`config.mk`:
```
export PLATFORM = ihp-sg13g2
export DESIGN_NAME = mult_mat_seq
export DESIGN_NICKNAME = d
export VERILOG_FILES = /design/src/rtl/mult_mat_pkg.sv /design/src/rtl/mult_mat_reduce.sv /design/src/rtl/mult_mat_seq.sv
export SDC_FILE = /design/constraint.sdc
export NUM_CORES = 1
export LEC_CHECK = 0
export BUFFER_PORTS_ARGS = -buffer_cell sg13g2_buf_2
export CAP_MARGIN = 5
export CORE_MARGIN = 22
export CORE_UTILIZATION = 45
export CTS_CLUSTER_DIAMETER = 60
export DETAILED_ROUTE_END_ITERATION = 8
export GPL_TIMING_DRIVEN = 0
export HOLD_SLACK_MARGIN = 0.08
export PLACE_DENSITY = 0.68
export SLEW_MARGIN = 20
export SYNTH_ARGS = -nofsm -noshare
export SYNTH_HDL_FRONTEND = slang
export SYNTH_SLANG_ARGS = --single-unit
```
`constraint.sdc`:
```
create_clock -name clk -period 2.1 [get_ports clk]
set_clock_uncertainty 0.2 [all_clocks]
set_input_delay 0 -clock clk [delete_from_list [all_inputs] [get_ports clk]]
set_output_delay 0 -clock clk [all_outputs]
set_load 0.02 [all_outputs]
```
`src/rtl/mult_mat_pkg.sv`:
```
// Shared types and index helpers for the sequential NxN matrix multiplier.
package mult_mat_pkg;

  typedef enum logic [1:0] {
    IDLE,
    CALC,
    FIN
  } state_t;

  // Accumulator width: an N-term sum of 2W-bit products needs clog2(N) guard bits.
  function automatic int acc_width(input int w, input int n);
    return 2 * w + $clog2(n);
  endfunction

  function automatic int elem_idx(input int i, input int j, input int n);
    return i * n + j;
  endfunction

  function automatic int elem_lsb(input int i, input int j, input int n, input int w);
    return elem_idx(i, j, n) * w;
  endfunction

endpackage

```
`src/rtl/mult_mat_reduce.sv`:
```
// Reduces a full-width dot-product sum to a W-bit element, either wrapped or saturated.
module mult_mat_reduce #(
  parameter int W   = 3,
  parameter int AW  = 7,
  parameter int SAT = 0
) (
  input  logic [AW-1:0] sum,
  output logic [W-1:0]  elem,
  output logic          ovf
);

  localparam logic [AW-1:0] MAX = {{(AW-W){1'b0}}, {W{1'b1}}};

  assign ovf  = (sum > MAX);
  assign elem = (SAT != 0 && ovf) ? {W{1'b1}} : sum[W-1:0];

endmodule

```
`src/rtl/mult_mat_seq.sv`:
```
// Sequential NxN unsigned matrix multiplier: one multiply-accumulate per enabled cycle,
// result published atomically when the last element is reduced.
module mult_mat_seq
  import mult_mat_pkg::*;
#(
  parameter int N   = 2,
  parameter int W   = 3,
  parameter int SAT = 0
) (
  input  logic             clk,
  input  logic             rst_n,
  input  logic             clk_enable,
  input  logic             start,
  input  logic [N*N*W-1:0] matriz_A,
  input  logic [N*N*W-1:0] matriz_B,
  output logic [N*N*W-1:0] matriz_resultado,
  output logic             busy,
  output logic             done,
  output logic             overflow
);

  localparam int AW = acc_width(W, N);
  localparam int CW = $clog2(N);
  localparam int MW = N * N * W;
  localparam logic [CW-1:0] LAST = CW'(N - 1);

  state_t          state;
  logic [CW-1:0]   i, j, k;
  logic [MW-1:0]   a_reg, b_reg, res_buf, res_next;
  logic [AW-1:0]   acc, sum;
  logic [W-1:0]    a_el, b_el, elem;
  logic [2*W-1:0]  product;
  logic            elem_ovf;

  // NOTE: every variable gets a default at the top so no path leaves it unassigned (no latch).
  always_comb begin
    a_el     = a_reg[elem_lsb(int'(i), int'(k), N, W) +: W];
    b_el     = b_reg[elem_lsb(int'(k), int'(j), N, W) +: W];
    product  = (2*W)'(a_el) * (2*W)'(b_el);
    sum      = acc + AW'(product);
    res_next = res_buf;
    res_next[elem_lsb(int'(i), int'(j), N, W) +: W] = elem;
  end

  mult_mat_reduce #(
    .W   (W),
    .AW  (AW),
    .SAT (SAT)
  ) u_reduce (
    .sum  (sum),
    .elem (elem),
    .ovf  (elem_ovf)
  );

  // NOTE: state uses non-blocking assignments so every register samples pre-edge values.
  always_ff @(posedge clk or negedge rst_n) begin
    if (!rst_n) begin
      state            <= IDLE;
      i                <= '0;
      j                <= '0;
      k                <= '0;
      acc              <= '0;
      a_reg            <= '0;
      b_reg            <= '0;
      res_buf          <= '0;
      matriz_resultado <= '0;
      busy             <= 1'b0;
      done             <= 1'b0;
      overflow         <= 1'b0;
    end else if (clk_enable) begin
      case (state)
        IDLE: begin
          done <= 1'b0;
          if (start) begin
            a_reg    <= matriz_A;
            b_reg    <= matriz_B;
            i        <= '0;
            j        <= '0;
            k        <= '0;
            acc      <= '0;
            overflow <= 1'b0;
            busy     <= 1'b1;
            state    <= CALC;
          end
        end
        CALC: begin
          if (k == LAST) begin
            // Element complete: fold in the last product and step row-major.
            res_buf  <= res_next;
            acc      <= '0;
            k        <= '0;
            overflow <= overflow | elem_ovf;
            if (j == LAST) begin
              j <= '0;
              if (i == LAST) begin
                i                <= '0;
                matriz_resultado <= res_next;
                done             <= 1'b1;
                state            <= FIN;
              end else begin
                i <= i + 1'b1;
              end
            end else begin
              j <= j + 1'b1;
            end
          end else begin
            acc <= sum;
            k   <= k + 1'b1;
          end
        end
        FIN: begin
          done  <= 1'b0;
          busy  <= 1'b0;
          state <= IDLE;
        end
        default: state <= IDLE;
      endcase
    end
  end

endmodule
```
# Yosys cells after proc, flatten, opt, wreduce, memory -nomap -nowiden
# Index checks and enable logic that the tools add are counted.
# op_classes
n_addsub	8
multipliers	4
n_div	0
n_lt_le_gt_ge	1
eq_ne	6
shift	4
muxes	27
bitwise_logic	1
n_reduce_logical	14
# ops
operator	n
5-bit negation with 33-bit output	1
3-bit by 33-bit variable shift with 12-bit output, first input constant	1
3-bit by 33-bit variable part select with 12-bit output	1
12-bit by 6-bit variable part select with 3-bit output	2
5-bit AND reduction	4
3-bit by 2-bit multiplier with 5-bit output, second input constant	3
7-bit two-way mux	2
7-bit one-hot mux with 2 select lines	1
12-bit bitwise mux	1
1-bit two-way mux	12
1-bit one-hot mux with 2 select lines	6
3-bit AND reduction	4
2-bit by 1-bit adder with 3-bit output	3
2-bit two-way mux	4
2-bit inequality test, second input constant	4
7-bit by 6-bit adder with 7-bit output	1
7-bit by 3-bit greater-than comparator with 1-bit output, second input constant	1
3-bit by 3-bit multiplier with 6-bit output	1
2-bit nonzero test	3
2-bit one-hot mux with 2 select lines	1
4-bit AND reduction	1
1-bit adder, second input constant	3
2-bit by 1-bit == test with 1-bit output, second input constant	1
2-bit == test, second input constant	1
other kinds (3)	3
# word_totals
reg_bits	63
latch_bits	0
mem_bits_rw	0
mem_bits_ro	0
in_bits	28
wordCells	77
mem_count	0

# Longest topological paths before layout
# Gate-level depths: netlist of run 1.
# logic_depth
word_depth	9
ltp_mapped	14

# Hierarchy
# A second synthesis of run 1 with hierarchy kept.
# hier_totals
hier_cells	279
area_unflattened_um2	5700.5
# by_module_without_submodules
mod	instances	cells_each	area_each_um2
mult_mat_seq	1	275	5664.2
mult_mat_reduce	1	4	36.3

# Least setup slack after synthesis of run 1
# No wires, ideal clock.
# synth_path
path_kind	reg-to-reg
from	register k
to	register overflow
t_arrival_ps	1880
required_time_ps	1761
path_slack_ps	-118
path_stages_with_launch	14
n_path_buf	3
synth_period_minus_slack_ps	2218
cell_sequence	dfrbpq_1 > buf_16 > mux4_1 > buf_8 > buf_4 > a22oi_1 > o21ai_1 > a221oi_1 > or2_1 > a21oi_1 > nor4_2 > or2_1 > nand4_1 > a221oi_1
# synth_via
elab_chain_len	9
word_cells_on_any_way	14
# synth_lines
element	line_no	rtl
start, declared	mult_mat_seq.sv:28	logic [CW-1:0] i, j, k;
start signal, assigned	mult_mat_seq.sv:108	k <= k + 1'b1;
2-bit by 1-bit adder with 3-bit output	mult_mat_pkg.sv:16	return i * n + j;
3-bit by 2-bit multiplier with 5-bit output	mult_mat_pkg.sv:20	return elem_idx(i, j, n) * w;
12-bit by 6-bit variable part select with 3-bit output, on equally long branches	mult_mat_seq.sv:37, mult_mat_seq.sv:38	
3-bit by 3-bit multiplier with 6-bit output	mult_mat_seq.sv:39	product = (2*W)'(a_el) * (2*W)'(b_el);
7-bit by 6-bit adder with 7-bit output	mult_mat_seq.sv:40	sum = acc + AW'(product);
7-bit by 3-bit greater-than comparator with 1-bit output	mult_mat_reduce.sv:14	assign ovf = (sum > MAX);
1-bit OR	mult_mat_seq.sv:92	overflow <= overflow | elem_ovf;
1-bit two-way mux	mult_mat_seq.sv:87	if (k == LAST) begin
1-bit one-hot mux with 2 select lines	mult_mat_seq.sv:71	case (state)
end signal, assigned	mult_mat_seq.sv:92	
end, declared	mult_mat_seq.sv:19	output logic overflow
# Several ways; a longest one is shown, not always the timed one. The select of a mux whose other input is x is not followed.
# A chain may end at the register's enable or synchronous reset.

# Worst setup path in the final report of run 1
# layout_path
from	register k
to	register acc[6]
# layout_via
elab_chain_len	7
word_cells_on_any_way	10
# layout_lines
element	line_no	rtl
2-bit by 1-bit adder with 3-bit output	mult_mat_pkg.sv:16	
3-bit by 2-bit multiplier with 5-bit output	mult_mat_pkg.sv:20	
12-bit by 6-bit variable part select with 3-bit output, on equally long branches	mult_mat_seq.sv:37, mult_mat_seq.sv:38	
3-bit by 3-bit multiplier with 6-bit output	mult_mat_seq.sv:39	
7-bit by 6-bit adder with 7-bit output	mult_mat_seq.sv:40	
7-bit two-way mux *	mult_mat_seq.sv:87	
7-bit one-hot mux with 2 select lines *	mult_mat_seq.sv:71	
end signal, assigned	mult_mat_seq.sv:107	acc <= sum;
end, declared	mult_mat_seq.sv:30	logic [AW-1:0] acc, sum;
# Mark *: on every way between the ends. The rest lies on a longest branch, timed or not.

==> results of run 1 <==
-- kinds of logic after synthesis --
family,Yosys count,share of synthesized area (%)
and+or+nand+nor,86,12.86
AOI/OAI and AO/OA,70,12.03
DFF,60,47.90
muxes,54,17.92
buffers and inverters,40,6.683
xor gates and xnor gates,11,2.602
-- Yosys cell counts, types with 2 or more instances --
library cell / number / area share [%]
a21oi_1: 18 / 2.7
nand2_1: 19 / 2.2
nor2_1: 10 / 1.2
nand3b_1: 4 / 0.83
a221oi_1: 9 / 2.1
dfrbpq_1: 60 / 48
a21o_1: 9 / 1.9
nand4_1: 5 / 0.89
a22oi_1: 12 / 2.1
or2_1: 5 / 0.74
buf_2: 2 / 0.30
xnor2_1: 10 / 2.4
nand2b_1: 3 / 0.44
buf_8: 5 / 1.9
o21ai_1: 22 / 3.3
mux2_1: 48 / 14
nor4_1: 4 / 0.71
and3_1: 2 / 0.41
nor3_1: 7 / 1.0
inv_1: 22 / 2.0
buf_1: 5 / 0.59
buf_4: 5 / 1.2
nor2b_1: 4 / 0.59
and2_1: 9 / 1.3
mux4_1: 6 / 3.7
nand3_1: 9 / 1.3
nand2_2: 2 / 0.35
-- routing by layer --
layer	global-route usage [%]	up-vias
Metal4	0.08825	0
Metal1	-	1620
Metal3	10.77	110
Metal5	0	-
Metal2	20.28	1503
-- worst max-delay path by stage --
stage	from	end	slack (ns)
6_report	k	acc[6]	-0.32
2_1_floorplan	k	acc[5]	-0.07
4_1_cts	j	overflow	-0.34
3_5_place_dp	j	overflow	-0.89
5_1_grt	k	overflow	-0.49
3_3_place_gp	k	overflow	-0.35
-- worst register-to-register path, stage by stage, from the launching register on --
cell and delay, ns:
dfrbpq_2 0.20, buf_16 0.08, mux4_1 0.27, buf_2 0.11
xnor2_1 0.11, a221oi_1 0.20, a21o_1 0.18, nand4_1 0.18
a221oi_1 0.23, nor4_2 0.11, buf_1 0.09, o21ai_1 0.13
and4_1 0.19, nor3_2 0.04
-- final cells by class --
class | instances | area [sq um] | share of cell area, %
clock buffer | 17 | 391.9 | 4.417
inverter | 22 | 119.8 | 1.350
buffer | 17 | 346.6 | 3.906
timing repair buffer | 186 | 2226 | 25.09
multi-input combinational | 221 | 2823 | 31.82
sequential | 60 | 2943 | 33.17
clock inverter | 4 | 21.77 | 0.2454
-- cells in the final DEF (no fill, tap or decap), types with 3 or more instances in the layout --
cell           instances
buf_16                 7
a221oi_1               9
buf_4                  4
mux2_1                48
nor3_1                 5
dlygate4sd3_1         61
nand3b_1               4
o21ai_1               22
nand4_1                5
buf_1                 70
nand2_1               18
buf_8                 26
inv_1                 26
or2_1                  5
nor4_1                 3
nor2b_1                4
xnor2_1               10
buf_2                 52
nand3_1                9
dfrbpq_1              58
a21o_1                 9
and2_1                 8
a22oi_1               12
nor2_1                10
mux4_1                 6
a21oi_1               17
nand2_2                3
nand2b_1               3
-- metrics by stage --
step / instances / setup slack, ns / utilization, %
2_1_floorplan: 321 / -0.06579 / -
3_3_place_gp: 363 / -0.3521 / 49.29
3_5_place_dp: 390 / -0.8879 / 50.77
4_1_cts: 518 / -0.3413 / 65.97
5_1_grt: 527 / -0.4899 / 67.08
6_report: 527 / -0.3239 / 67.08
-- timing repair --
action,in CTS,in global routing
cloned,0,0
hold endpoints to repair,45,0
setup endpoints to repair,20,11
gates resized for setup,38,16
hold buffers,61,0
setup buffers,49,18
pin swaps,31,28
==> summary.md, run 1 <==
| Metric | Value |
|---|---|
| Status | `complete, but fails checks` |
| Failing checks | `fanout limit, setup timing` |
| CTS max path bufs | `2` |
| Final Max Tran Viols | `0` |
| Initial antenna violation count | `0` |
| CP Capture Type | `register` |
| IO Port Bufs | `42` |
| FF-to-FF End | `acc[6]` |
| Reg2reg start | `k` |
| Ys flop type | `dfrbpq_1` |
| Root buffer cell | `buf_4` |
| R2R depth | `13` |
| Filler cells | `between 500 and 600` |
| Kind of critical path | `reg -> reg` |
| DR WL/cell | `26.60 um` |
| Setup TNS | `-1.544 ns` |
| Worst-Skew Late Latency | `between 0.3 and 0.4 ns` |
| Max-fanout violation count | `1` |
| Post-synthesis register bit count | `60` |
| Placed Area | `between 6000 and 7000 sq um` |
| Worst-path clk slew | `0.03 ns` |
| Final period util | `115.4%` |
| Worst R2R Setup Slack | `-0.32 ns` |
| I/O pin cnt | `43` |
| Slew headroom | `about four fifths` |
| Ys Warns | `1` |
| Vias in the first global route | `approximately 3300` |
| Share of cells above drive strength 1 | `a little under a fifth` |
| Synth Net Count | `about 350` |
| Total GRT Usage | `7.492%` |
| Tmin final | `2.424 ns` |
| TritonCTS clock tree | `done` |
| # DRC | `0` |
| Setup-failing EPs final | `10` |
| # rows | `30` |
| Syn Inst Count | `321` |
| WHS | `0.08165 ns` |
| Detailed placement HPWL | `roughly 8.7 mm` |
| Die Span Y | `roughly 160 um` |
| Critical path required time | `roughly 2.1 ns` |
| Largest delay share family, worst path | `compound AO/OA/AOI/OAI gates` |
| Post-route ant nets | `0` |
| First DRT Iteration DRCs | `between 200 and 250` |
| Core Region | `about 13000 sq um` |
| Max_cap viols | `0` |
| RD Place Congestion | `about 0.51` |
| Most used cell, CP | `a221oi_1` |
| WP buf/inv | `3` |
| Critical Path AT | `2.43 ns` |
| Metal3 WL post-DR | `approximately 5.7 mm` |
| CP peak stage delay | `0.27 ns` |
| Library cells used by synthesis | `32` |
| Register area share after synthesis | `roughly 48%` |
| Worst slew pin tran | `~0.46 ns` |
| Ant diodes | `0` |
| Final hold vios | `0` |
| Peak fanout along the critical path | `7` |
| First-pass GRT wire length | `22.10 mm` |
| Tap Count | `0` |
| GR Overflow Total | `0` |
| WP depth | `13` |
| DIE AREA | `approximately 26000 sq um` |
| Worst Hold Endpoint | `busy` |
| Min-Delay Startpoint | `busy` |
| Final worst slack | `-0.3239 ns` |
| Unrepaired setup endpoints after global routing | `yes` |
| Avg Inst Size Synth | `about 19 sq um` |
| Hold Path Stages | `2` |
| Fin nets | `approximately 550` |
| Worst path slowest cell | `mux4_1` |
| Metal4 WL | `a little under 600 um` |
| Max Freq | `between 0.4 and 0.5 GHz` |
| Cell area after layout | `slightly below 9000 sq um` |
| First drt pass iteration count | `4` |
| Hold Crit Class | `reg -> reg` |
| CP Cell Sequence | `buf_16, mux4_1, buf_2, xnor2_1, a221oi_1, a21o_1, nand4_1, a221oi_1, nor4_2, buf_1, o21ai_1, and4_1, nor3_2` |
| Initial Utilization | `46.39%` |
| Largest net degree at the start of global routing | `17` |
| WL final | `between 10 and 15 mm` |
| Synthesis-to-finish area growth | `44.59%` |
| Syn Std Cell Area | `between 6000 and 7000 sq um` |
| Drt via density | `approximately 6` |
| Metal2 Routed Length | `7.740 mm` |
| Startpoint types | `register` |
| Clk sink count | `60` |
| Highest routed layer | `Metal4` |
| Die Width | `approximately 160 um` |
| Vias | `between 3000 and 4000` |
| CTS H-tree lvls | `4` |
| CTS Buf Count | `17` |
Power of run 1 is not shown: default switching activity piles up to over one toggle a cycle in this logic, so the estimate is an artifact.
==> inputs of run 2 (changes only) <==
PLACE_DENSITY = 0.65   (was 0.68)
clock period = 2.7 ns   (was 2.1 ns; I/O delays follow)
==> run 2 against run 1 <==
  * The flow finishes with violations (fanout limit)
  * Sequential share of layout area increased by 2.4 points
  * Hold slack better by 0.011 ns
  * Worst setup slack better by 0.46 ns
  * Final cell count down 8.2%
  * Global-route usage down 0.38 points
  * Critical endpoint unchanged
==> summary.md, run 2 (synthesis results as in run 1) <==
| Metric | Value |
|---|---|
| Hold Crit Class | `reg -> reg` |
| Reg2reg start | `j` |
| Vias in the first global route | `3113` |
| Total GRT Usage | `7.109%` |
| Drt via density | `around 6.2` |
| Placed Area | `about 6700 sq um` |
| Most frequent cells in the layout | `dlygate4sd3_1, dfrbpq_1, buf_2, mux2_1, buf_1` |
| R2R depth | `17` |
| Largest net degree at the start of global routing | `17` |
| IO Port Bufs | `42` |
| Die Width | `between 150 and 200 um` |
| Cell area after layout | `roughly 8300 sq um` |
| Share of cells above drive strength 1 | `between 10% and 20%` |
| Final Max Tran Viols | `0` |
| Tmin final | `around 2.6 ns` |
| Setup-failing EPs final | `0` |
| Max Freq | `between 0.3 and 0.4 GHz` |
| Worst-Skew Late Latency | `0.33 ns` |
| Detailed placement HPWL | `8.538 mm` |
| Worst-path clk slew | `roughly 0.030 ns` |
| Tap Count | `0` |
| # DRC | `0` |
| RD Place Congestion | `between 0.5 and 0.6` |
| Metal3 WL post-DR | `5.373 mm` |
| Final worst slack | `between 0.1 and 0.15 ns` |
| Critical path required time | `2.70 ns` |
| CTS H-tree lvls | `4` |
| Die Span Y | `~160 um` |
| Commonest non-fill, non-tap cell in the layout | `dlygate4sd3_1` |
| Root buffer cell | `buf_4` |
| Vias | `between 3000 and 4000` |
| Critical Path AT | `about 2.6 ns` |
| Fin nets | `between 500 and 600` |
| Setup TNS | `0 ns` |
| CTS max path bufs | `2` |
| CP Capture Type | `register` |
| Core Region | `~13000 sq um` |
| GR Overflow Total | `0` |
| Post-place setup slack | `-0.3116 ns` |
| Post-route ant nets | `0` |
| Slew headroom | `84.56%` |
| Unrepaired setup endpoints after global routing | `yes` |
| Initial antenna violation count | `0` |
| Hold Path Stages | `2` |
| Final hold vios | `0` |
| Failing checks | `fanout limit` |
| Max_cap viols | `0` |
| Ant diodes | `0` |
| Inst Count DP | `around 390` |
| Final period util | `94.78%` |
| Status | `complete, but fails checks` |
| Worst R2R Setup Slack | `between 0.1 and 0.15 ns` |
| Metal4 WL | `508 um` |
| Post-Layout Cell Count | `between 400 and 500` |
| Min-Delay Startpoint | `done` |
| Metal2 Routed Length | `about 7.2 mm` |
| DIE AREA | `25850 sq um` |
| Filler cells | `about 620` |
| Peak fanout along the critical path | `8` |
| WL final | `13.11 mm` |
| First DRT Iteration DRCs | `between 150 and 200` |
| Worst Hold Endpoint | `done` |
| First-pass GRT wire length | `between 20 and 25 mm` |
| DR WL/cell | `roughly 27 um` |
| I/O pin cnt | `between 40 and 50` |
| FF-to-FF End | `acc[6]` |
| Startpoint types | `register` |
| TritonCTS clock tree | `done` |
| # rows | `30` |
| Clk sink count | `60` |
| Initial Utilization | `between 40% and 50%` |
| Worst slew pin tran | `a little under 0.4 ns` |
| CTS Buf Count | `17` |
| Kind of critical path | `reg -> reg` |
| Synthesis-to-finish area growth | `34.54%` |
| Max-fanout violation count | `1` |
| First drt pass iteration count | `4` |
[run 2: repair_timing]
action / CTS / global route
hold endpoints to repair: 52 / 0
hold buffers: 62 / 0
pin swaps: 5 / 9
gates resized for setup: 4 / 9
gates cloned: 0 / 0
endpoints found under the setup margin: 4 / 4
setup buffers: 10 / 4
[run 2: metrics by stage]
| stage | util [%] | hold WS [ns] |
|---|---|---|
| after floorplan | - | -0.1030 |
| after global placement | 49.27 | -0.01095 |
| after detailed placement | 50.70 | -0.01059 |
| after CTS | 62.11 | 0.09433 |
| after global routing | 62.41 | 0.1104 |
| final | 62.41 | 0.09249 |
[run 2: metal layers]
layer	share of wire, %	up-vias	global-route usage (%)
Metal1	-	1540	-
Metal5	0.11	-	0
Metal4	3.9	3	0.1941
Metal2	55	1395	19.18
Metal3	41	82	10.17
[run 2: worst max-delay path: stages (launching register included)]
cell,delay [ns]
dfrbpq_1,0.19
buf_8,0.08
buf_4,0.12
mux4_1,0.25
buf_4,0.09
buf_4,0.09
buf_4,0.08
buf_4,0.10
a22oi_1,0.13
a21oi_1,0.10
a221oi_1,0.12
buf_1,0.15
a221oi_1,0.07
nor4_2,0.26
buf_1,0.14
o21ai_1,0.09
and4_1,0.11
nor3_1,0.08
[run 2: final cells by class]
type	instances	area (sq um)	area share, %
Buffer	18	290.3	3.516
Clock buffer	17	391.9	4.747
Clock inverter	4	21.77	0.2637
Inverter	22	119.8	1.451
Multi-Input combinational cell	221	2791	33.80
Sequential cell	60	2939	35.60
Timing Repair Buffer	142	1702	20.62
[run 2: worst max-delay path by stage]
| stage | start | to | slack [ns] |
|---|---|---|---|
| after CTS | j | acc[6] | 0.0004 |
| after floorplan | k | overflow | 0.48 |
| after detailed placement | j | overflow | -0.31 |
| after global placement | k | overflow | 0.18 |
| final | j | acc[6] | 0.14 |
| after global routing | k | acc[6] | -0.09 |
Power of run 2 is left out for the same reason.
==> inputs of run 3 (changes only) <==
RECOVER_POWER = 25   (was not set)
REMOVE_ABC_BUFFERS = 1   (was not set)
==> run 3 against run 2 <==
  * The run still ends with fanout limit unresolved
  * Final cell count grew 0.41%
  * Via count increased by 0.53%
  * Final area is 1.2% lower
  * Worst setup slack better by 0.023 ns
  * Non-clock buffer count grew 2
  * Register-to-register slack improved by 0.02 ns
  * Count of clock-buffer cells in the layout stayed put
  * Fmax up 0.90%
  * Sequential share of layout area rose by 0.44 points
  * Largest cell class unchanged
  * Highest routed layer is now Metal4
==> summary.md, run 3 (synthesis results as in run 1) <==
| Metric | Value |
|---|---|
| WL final | `~13 mm` |
| RD Place Congestion | `roughly 0.52` |
| First-pass GRT wire length | `20.32 mm` |
| Max-fanout violation count | `1` |
| DIE AREA | `25850 sq um` |
| Initial Utilization | `around 46%` |
| Initial antenna violation count | `0` |
| Synthesis-to-finish area growth | `32.97%` |
| Die Width | `approximately 160 um` |
| Tap Count | `0` |
| Placed Area | `6474 sq um` |
| # rows | `30` |
| CTS Buf Count | `17` |
| Commonest non-fill, non-tap cell in the layout | `dlygate4sd3_1` |
| Failing checks | `fanout limit` |
| Status | `complete, but fails checks` |
| Worst-path clk slew | `approximately 0.030 ns` |
| Post-route ant nets | `0` |
| DR WL/cell | `27.42 um` |
| Final hold vios | `0` |
| Setup TNS | `0 ns` |
| Most frequent cells in the layout | `dlygate4sd3_1, dfrbpq_1, buf_1, mux2_1, buf_2` |
| Vias in the first global route | `~3000` |
| Max_cap viols | `0` |
| Die Span Y | `160.8 um` |
| IO Port Bufs | `42` |
| R2R depth | `15` |
| CP peak stage delay | `0.26 ns` |
| Fin nets | `just over 500` |
| CP Cell Sequence | `buf_8, mux4_1, buf_4, nand2_2, buf_4, mux2_1, a221oi_1, buf_2, nand3_1, a221oi_1, nor4_2, buf_2, o21ai_1, and4_1, nor3_1` |
| TritonCTS clock tree | `done` |
| Share of cells above drive strength 1 | `a little over an eighth` |
| Hold Path Stages | `2` |
| Clk sink count | `60` |
| Worst-Skew Late Latency | `0.33 ns` |
| Ant diodes | `0` |
| CTS H-tree lvls | `4` |
| Root buffer cell | `buf_4` |
| Worst slew pin tran | `roughly 0.51 ns` |
| GR Overflow Total | `0` |
| Kind of critical path | `reg -> reg` |
| # DRC | `0` |
| CP Capture Type | `register` |
| Setup-failing EPs final | `0` |
| Detailed placement HPWL | `~8.6 mm` |
| Worst Hold Endpoint | `busy` |
| Reg2reg start | `j` |
| Tmin final | `about 2.5 ns` |
| Largest net degree at the start of global routing | `17` |
| Vias | `3036` |
| CTS max path bufs | `2` |
| Drt via density | `6.247` |
| Final period util | `between 90 and 100%` |
| Final Max Tran Viols | `0` |
| Slew headroom | `roughly 80%` |
| I/O pin cnt | `43` |
| Peak fanout along the critical path | `8` |
| FF-to-FF End | `acc[6]` |
| Core Region | `approximately 13000 sq um` |
| Critical path required time | `2.72 ns` |
| Filler cells | `between 600 and 700` |
| Core Util, Final | `between 60 and 70%` |
| Critical Path AT | `about 2.6 ns` |
| Min-Delay Startpoint | `busy` |
| First drt pass iteration count | `4` |
| Max Freq | `around 0.4 GHz` |
| Worst path slowest cell | `mux4_1` |
| Hold Crit Class | `reg -> reg` |
| Total GRT Usage | `slightly above 7%` |
| Worst R2R Setup Slack | `roughly 0.16 ns` |
| Startpoint types | `register` |
| First DRT Iteration DRCs | `around 180` |
| Cell area after layout | `8159 sq um` |
==> run 3: cell types whose count changed in the layout (fill, tap and decap cells not counted) <==
cell / before / now
buf_4: 9 / 4
buf_16: 1 / 0
buf_1: 34 / 53
nand2_2: 3 / 2
dlygate4sd3_1: 62 / 66
dfrbpq_1: 60 / 59
buf_2: 50 / 38
buf_8: 21 / 18
nand2_1: 18 / 19
dfrbpq_2: 0 / 1
==> run 3: worst max-delay path: cells and delay by family, from the launching register on <==
kind / cells / cell delay (ns)
AOI/OAI and AO/OA: 3 / 0.49
and+or+nand+nor: 5 / 0.53
DFF: 1 / 0.22
buffers and inverters: 5 / 0.56
muxes: 2 / 0.42
==> run 3: worst max path at each step <==
stage,cells after the start,startpoint,to
3_3_place_gp,10,k,overflow
5_1_grt,15,j,acc[6]
3_5_place_dp,13,k,overflow
2_1_floorplan,10,k,overflow
4_1_cts,13,j,overflow
6_report,15,j,acc[6]
==> run 3: area by class of cell <==
cell class              count  area [sq um]  share of cell area (%)
clock buffers              17         391.9                   4.803
clock inverters             4         21.77                  0.2668
inverters                  22         119.8                   1.468
multi-input cells         221          2787                   34.16
flip-flops and latches     60          2941                   36.05
repair buffers            162          1898                   23.26
==> run 3: what timing repair did <==
| action | CTS | global route |
|---|---|---|
| pin swaps | 3 | 6 |
| setup endpoints to repair | 5 | 4 |
| setup buffers | 10 | 12 |
| resized for setup | 4 | 14 |
| hold endpoints to repair | 54 | 0 |
| gates cloned | 0 | 0 |
| hold buffers | 66 | 0 |
==> run 3: per-layer routing <==
metal   part of all wire (%)  routed length [um]  up-vias  track usage (%)
Metal1                     -                   -     1543                -
Metal4                   4.7                 627        0           0.2647
Metal2                    54                7236     1419            18.88
Metal5                     0                   0        -                0
Metal3                    41                5460       74            10.28
==> run 3: stage by stage <==
step / cells / hold slack, ns / setup slack, ns
2_1_floorplan: 303 / -0.1030 / 0.2228
3_3_place_gp: 345 / -0.01119 / -0.2463
5_1_grt: 486 / 0.1098 / -0.01938
6_report: 486 / 0.09354 / 0.1637
3_5_place_dp: 379 / -0.01058 / -0.3867
4_1_cts: 475 / 0.09164 / 0.02041
Power of run 3 is left out for the same reason.
